### config.mk
export PLATFORM = ihp-sg13g2
export DESIGN_NAME = rr_grant_ctrl
export DESIGN_NICKNAME = d
export VERILOG_FILES = /design/src/rtl/rr_grant_pkg.sv /design/src/rtl/rr_onehot_dec.sv /design/src/rtl/rr_grant_ctrl.sv
export SDC_FILE = /design/constraint.sdc
export NUM_CORES = 1
export LEC_CHECK = 0
export BUFFER_PORTS_ARGS = -buffer_cell sg13g2_buf_2
export CAP_MARGIN = 10
export CORE_AREA = 18 18 81 84
export CTS_BUF_LIST = sg13g2_buf_8
export CTS_CLUSTER_SIZE = 8
export DETAILED_ROUTE_END_ITERATION = 8
export DIE_AREA = 0 0 99 102
export GPL_TIMING_DRIVEN = 0
export PLACE_DENSITY = 0.42
export SLEW_MARGIN = 20
export SYNTH_ARGS = -nofsm -noshare
export SYNTH_HDL_FRONTEND = slang
export SYNTH_SLANG_ARGS = --single-unit
### constraint.sdc
create_clock -name clk -period 1.25 [get_ports clk]
set_input_delay 0.0625 -clock clk [delete_from_list [all_inputs] [get_ports clk]]
set_output_delay 0.0625 -clock clk [all_outputs]
set_load 0.05 [all_outputs]
### src/rtl/rr_grant_pkg.sv
// rr_grant_pkg: shared types, defaults and the round-robin pick function for rr_grant_ctrl.
//   state_e  : arbiter state (StIdle = no grant, StBusy = grant held)
//   rr_pick  : index of the first set request bit searching ptr, ptr+1, .., n-1, 0, .., ptr-1
package rr_grant_pkg;

  typedef enum logic {StIdle, StBusy} state_e;

  localparam int unsigned DefaultN       = 4;
  localparam int unsigned DefaultTimeout = 64;
  localparam int unsigned MaxN           = 16;
  localparam int unsigned MaxIw          = 4;

  // Requests are zero-extended to MaxN bits so one function serves every N.
  // Returns 0 when no bit is set; callers only use the result when a request exists.
  function automatic logic [MaxIw-1:0] rr_pick(input logic [MaxN-1:0]  req,
                                               input logic [MaxIw-1:0] ptr,
                                               input int unsigned      n);
    logic [MaxIw-1:0] win;
    logic [MaxIw-1:0] idx_b;
    logic             found;
    int unsigned      pos;
    win   = '0;
    found = 1'b0;
    for (int unsigned off = 0; off < MaxN; off++) begin
      pos   = (32'(ptr) + off) % n;
      idx_b = pos[MaxIw-1:0];
      if (!found && (off < n) && req[idx_b]) begin
        win   = idx_b;
        found = 1'b1;
      end
    end
    return win;
  endfunction

endpackage

### src/rtl/rr_onehot_dec.sv
// rr_onehot_dec: index + enable to one-hot decoder.
//   idx_i    : index to decode
//   en_i     : when low, all outputs are zero
//   onehot_o : N-bit one-hot (or all-zero) select
module rr_onehot_dec
  import rr_grant_pkg::*;
#(
  parameter int unsigned N  = DefaultN,
  parameter int unsigned IW = $clog2(N)
) (
  input  logic [IW-1:0] idx_i,
  input  logic          en_i,
  output logic [N-1:0]  onehot_o
);

  always_comb begin
    onehot_o = '0;
    if (en_i) begin
      onehot_o[idx_i] = 1'b1;
    end
  end

endmodule

### src/rtl/rr_grant_ctrl.sv
// rr_grant_ctrl: round-robin arbiter granting one shared resource among N requesters.
// A winner keeps the grant until it drops its request; the priority pointer then moves
// to the requester after it. Optional feature macro: RR_GRANT_TIMEOUT_EN (forced release
// after TIMEOUT busy cycles, with a one-cycle timeout pulse).
//   clk         : clock, rising edge
//   reset       : asynchronous reset, active high
//   req         : level requests, one bit per requester
//   grant       : one-hot grant, zero when idle
//   grant_idx   : index of current winner, meaningful while grant_valid is high
//   grant_valid : a grant is active
//   timeout     : one-cycle pulse on forced release (RR_GRANT_TIMEOUT_EN only)
module rr_grant_ctrl
  import rr_grant_pkg::*;
#(
  parameter int unsigned N       = DefaultN,
  parameter int unsigned IW      = $clog2(N),
  parameter int unsigned TIMEOUT = DefaultTimeout
) (
  input  logic          clk,
  input  logic          reset,
  input  logic [N-1:0]  req,
  output logic [N-1:0]  grant,
  output logic [IW-1:0] grant_idx,
  output logic          grant_valid
`ifdef RR_GRANT_TIMEOUT_EN
  ,
  output logic          timeout
`endif
);

  if ((N < 2) || (N > MaxN) || (TIMEOUT < 2)) begin : gen_bad_param
    $error("rr_grant_ctrl: N must be 2..16 and TIMEOUT at least 2");
  end

  state_e        state_q, state_d;
  logic [IW-1:0] ptr_q, ptr_d;
  logic [IW-1:0] idx_q, idx_d;
  logic [N-1:0]  req_elig;
  logic [IW-1:0] pick_idx;
  logic [IW-1:0] ptr_after;

`ifdef RR_GRANT_TIMEOUT_EN
  localparam int unsigned CW = $clog2(TIMEOUT + 1);
  logic [CW-1:0] cnt_q, cnt_d;
  logic          to_q, to_d;
  logic [N-1:0]  blocked_q, blocked_d;

  // A forced-off requester stays out of arbitration until it drops its bit.
  assign req_elig = req & ~blocked_q;
`else
  assign req_elig = req;
`endif

  assign pick_idx  = IW'(rr_pick(MaxN'(req_elig), MaxIw'(ptr_q), N));
  assign ptr_after = (idx_q == IW'(N - 1)) ? '0 : idx_q + IW'(1);

  always_comb begin
    state_d = state_q;
    ptr_d   = ptr_q;
    idx_d   = idx_q;
`ifdef RR_GRANT_TIMEOUT_EN
    cnt_d     = cnt_q;
    to_d      = 1'b0;
    blocked_d = blocked_q & req;
`endif
    unique case (state_q)
      StIdle: begin
        if (|req_elig) begin
          state_d = StBusy;
          idx_d   = pick_idx;
`ifdef RR_GRANT_TIMEOUT_EN
          cnt_d   = '0;
`endif
        end
      end
      StBusy: begin
        // A release wins over a timeout in the same cycle.
        if (!req[idx_q]) begin
          state_d = StIdle;
          ptr_d   = ptr_after;
        end
`ifdef RR_GRANT_TIMEOUT_EN
        else if (cnt_q == CW'(TIMEOUT - 1)) begin
          state_d          = StIdle;
          ptr_d            = ptr_after;
          to_d             = 1'b1;
          blocked_d[idx_q] = 1'b1;
        end else begin
          cnt_d = cnt_q + CW'(1);
        end
`endif
      end
      default: state_d = StIdle;
    endcase
  end

  always_ff @(posedge clk or posedge reset) begin
    if (reset) begin
      state_q <= StIdle;
      ptr_q   <= '0;
      idx_q   <= '0;
    end else begin
      state_q <= state_d;
      ptr_q   <= ptr_d;
      idx_q   <= idx_d;
    end
  end

`ifdef RR_GRANT_TIMEOUT_EN
  always_ff @(posedge clk or posedge reset) begin
    if (reset) begin
      cnt_q     <= '0;
      to_q      <= 1'b0;
      blocked_q <= '0;
    end else begin
      cnt_q     <= cnt_d;
      to_q      <= to_d;
      blocked_q <= blocked_d;
    end
  end

  assign timeout = to_q;
`endif

  assign grant_valid = (state_q == StBusy);
  assign grant_idx   = idx_q;

  rr_onehot_dec #(
    .N  (N),
    .IW (IW)
  ) u_dec (
    .idx_i    (idx_q),
    .en_i     (grant_valid),
    .onehot_o (grant)
  );

endmodule

## Word level (Yosys, flattened, before mapping)

Index checks and enable logic that the tools add are counted.

- Word-level logic and storage cells: 50
- Register bits after elaboration: 5

- Equality and inequality tests: 1
- Mux-type cells: 24
- $add $sub $neg: 4
- Bitwise operators: 2
- $lt $le $gt $ge: 6
- Reductions and logical operators: 10

Operator list:

| kind | number |
|---|---|
| $lt A2 B5 Y1 const B | 4 |
| $mux W1 | 11 |
| $bmux W1 S2 | 5 |
| $mux W2 | 5 |
| $add A2 B1 Y2 const B | 2 |
| $add A2 B2 Y2 const B | 2 |
| $logic_and A1 B1 Y1 | 4 |
| $mux W4 | 1 |
| $reduce_and A2 Y1 | 2 |
| $reduce_or A4 Y1 | 1 |
| $logic_not A1 Y1 | 3 |
| $lt A2 B3 Y1 const B | 1 |
| $demux W1 S2 | 1 |
| $eq A2 B2 Y1 const B | 1 |
| $ge A2 B1 Y1 const B | 1 |
| $not A1 Y1 | 2 |
| $pmux W1 S2 | 1 |

## Depth between registers and ports, before layout

- Depth after elaboration: 12
- Mapped depth: 6
- Depth with buffers taken out: 5

## Hierarchy

A second synthesis with hierarchy kept.

- Cell total of the unflattened synthesis: 51
- Area total of the unflattened synthesis: 705.7 sq um

By module, submodules not included:

| module | cells an instance | seq. area each (sq um) | area an instance (sq um) | instances |
|---|---|---|---|---|
| rr_grant_ctrl | 45 | 244.9 | 644.0 | 1 |
| rr_onehot_dec | 6 | 0.0 | 61.7 | 1 |

## Worst setup path before layout

OpenSTA, ideal clock, no wires.

- Path type: reg-to-reg
- Start point: reg idx_q[1], in the netlist grant_idx[1]
- End point: reg ptr_q[1]
- Stages on the path, launching flop included: 7
- Buffers on the path: 1
- Data arrival time: 927 ps
- Required time: 1122 ps
- Clock period less this slack: 1054 ps
- Slack: 196 ps
- Setup time: 128 ps
- Cells stage by stage: dfrbpq_1 -> buf_8 -> mux2_1 -> mux2_1 -> nor2b_2 -> nor2_1 -> nor3_2

- Word-level cells in the longest chain between the ends: 4
- Elaborated cells between the ends (all ways): 7
- Classes of those cells: 1 x add/sub; 1 x eq/ne; 3 x mux; 1 x bitwise; 1 x reduce/logical

RTL lines:

| what | line | RTL |
|---|---|---|
| start: declaration | rr_grant_ctrl.sv:37 | `logic [IW-1:0] idx_q, idx_d;` |
| start signal: assignment | rr_grant_ctrl.sv:105 | `idx_q <= idx_d;` |
| $bmux W1 S2 | rr_grant_ctrl.sv:78 | `if (!req[idx_q]) begin` |
| $mux W1 (implied by the code) | rr_grant_ctrl.sv:78 |  |
| $not A1 Y1 (no source line) | n/a |  |
| $reduce_and A2 Y1 (no source line) | n/a |  |
| end signal: assignment | rr_grant_ctrl.sv:104 | `ptr_q <= ptr_d;` |
| end: declaration | rr_grant_ctrl.sv:36 | `logic [IW-1:0] ptr_q, ptr_d;` |

Several ways; a longest one is shown, not always the timed one. The select of a mux whose other input is x is not followed.
A chain may end at the register's enable or synchronous reset.

## Final worst setup path

Same ends and word-level chain as after synthesis.

==> metrics.txt <==
status=finished clean; Metal3 wire length=847 um; Post-Syn Instances=54; die area=10100 um2; Clock power frac=a little under a fifth; Layout area overhead=26.2%; wl on Metal2=around 700 um; post-route ant nets=0; CTS tree=built; # nets final=just under 80; Die Y=102 um; fin crit period=1.11 ns; power per standard cell area=1330 nW/um2; Via density=5.87; Netlist cell types=18; Critical Path AT=~1.1 ns; Critical Path RT=1.24 ns; Worst-Skew Late Latency=0.12 ns; Top FF cell, synth=dfrbpq_1; drt drc=0; GPL Wtd Cong=0.476; vias in the first global route=462; net switching power figure=479 uW; largest net degree at the start of global routing=9; maximum clock frequency=899 MHz; Metal4 WL post-DR=0 um; Fillers=300; fin. max-slew vios=0; synthesis-stage register bit count=5; antenna violations before repair=0; Hold Path Class=input pin to async pin; Pint=754 uW; CTS Buffer Depth=2; post-detail-place hpwl=between 1000 and 1500 um; Synthesized Nets=60; post-synthesis compound-gate area fraction=12.4%; DRT iter0 DRCs=30; drt first pass iters=2; sequential cell area=around 240 um2; n_taps=0; drt total wl=1550 um; Hold Fails Final Rpt=0; Syn. warnings=1; post-synthesis simple-gate area fraction=between 30% and 40%; xor/xnor share of the synthesized area=0%; Setup Fix Bufs, Post-CTS=0; Placed Area=849 um2; mapped cell area=733 um2; CP Launch Type=flop; CTS Buf Count=3; Num Clock Sinks=5; first-pass GRT wire length=2680 um; core box area=4010 um2; setup_tns=0 ns; Total GRT Usage=2.40%; area taken by multi-input logic gates=around 440 um2; RSZ-0062 raised after global routing=false; final period utilization=around nine tenths; Final Cell Area=between 900 and 1000 um2; via count=417; Reg2Reg Depth=7; startpoint of the worst register-to-register path=grant_idx[1]$_DFFE_PP0P_; WL per Instance=21.8 um; final setup fails=0; Layout Skew=0.000979 ns; CTS resizes=0; Worst-path clk slew=roughly 0.020 ns; post-synthesis sequential area ratio=33.4%; share of layout cells above drive strength 1=25.4%; crit path capture type=flop; leakage=a little under 0.2 uW; Row Count=17; Critical Path Fanout Max=8; worst hold margin=0.236 ns; max-fanout violation count=0; critical path launch point=grant_idx[1]$_DFFE_PP0P_; Setup Crit Path Kind=flop to flop; most frequent cells in the layout=12 x buf_2, 11 x nor2_1; post-placement cell count=67; I/O pin cnt=13; Slew headroom=93.4%; Avg Inst Size Synth=between 10 and 15 um2; port buffer count=12; Reg power frac=33.3%; max cap viols=0; commonest non-fill, non-tap cell in the layout=buf_2; die width=99 um; # diodes=0; Worst IR Drop VDD=0.00132 V; Switching Fraction=38.9%; H-tree lvl count=1; Comb power frac=48.0%; mux contribution to synthesized area=12.4%; Initial Util=18.3%; Clock Tree Root=buf_8; GRT overflow=0; hold_buf cts=0; largest family of logic cells by synthesized area=simple AND/OR/NAND/NOR gates; Finished Layout Cells=between 70 and 80; worst-margin pin slew=0.166 ns
-- kinds of logic after synthesis --
kind of cell    Yosys count
simple gates             30
compound gates            9
buf+inv                   5
flops                     5
mux                       5
-- power by group through the flow --
stage | combinational (uW) | clock, uW | sequential [uW]
5_1_grt | 647 | 244 | 426
6_report | 592 | 231 | 410
2_1_floorplan | 384 | 0 | 463
4_1_cts | 596 | 234 | 411
3_3_place_gp | 592 | 0 | 415
3_5_place_dp | 595 | 0 | 410
-- worst max-delay path: stages, from the launching register on --
cell      delay [ns]
dfrbpq_1        0.19
buf_8           0.08
buf_1           0.16
mux2_1          0.22
mux2_1          0.13
nor2b_2         0.06
nor2_1          0.05
nor3_2          0.09
-- stage by stage --
step	util, %	total power, uW	setup slack, ns
floorplan	-	847	0.196
global placement	21.0	1010	0.329
detailed placement	21.2	1010	0.146
CTS	23.1	1240	0.134
global route	23.1	1320	0.0564
finish	23.1	1230	0.138
-- synthesized netlist by cell type (2+ instances only) --
library cell | count | area (um2)
nor2_1 | 11 | 79.8
a21oi_1 | 5 | 45.4
dfrbpq_1 | 5 | 245
mux2_1 | 5 | 90.7
nor2b_1 | 5 | 45.4
inv_1 | 4 | 21.8
nand2_1 | 3 | 21.8
nor3_1 | 3 | 27.2
nand2b_1 | 2 | 18.1
nand4_1 | 2 | 21.8
o21ai_1 | 2 | 18.1
-- layer usage --
metal   track usage (%)  part of all wire [%]  up-vias
Metal1                -                     -      221
Metal2             5.22                    45      196
Metal3             4.42                    55        0
Metal4                0                     0        0
Metal5                0                     0        -
-- final timing paths --
check                                           end  slack (ns)
setup / recovery               ptr_q[1]$_DFFE_PP0P_        0.14
hold / removal             grant_idx[1]$_DFFE_PP0P_        0.24
setup reg to reg               ptr_q[1]$_DFFE_PP0P_        0.14
hold reg to reg                ptr_q[0]$_DFFE_PP0P_        0.35
max in group asynchronous      ptr_q[0]$_DFFE_PP0P_        0.99
min in group clk               ptr_q[1]$_DFFE_PP0P_        0.25
-- state kept, by name (all words and copies together) (netlist names) --
register     count
grant_idx        2
ptr_q            2
grant_valid      1
-- layout make-up --
| class | instances | share of cell area (%) |
|---|---|---|
| Buffer | 1 | 2.55 |
| Clock buffer | 3 | 7.65 |
| Clock inverter | 1 | 0.588 |
| Inverter | 4 | 2.35 |
| Multi-Input combinational cell | 44 | 47.8 |
| Sequential cell | 5 | 26.5 |
| Timing Repair Buffer | 13 | 12.5 |
(Power assumes the default switching activity.)
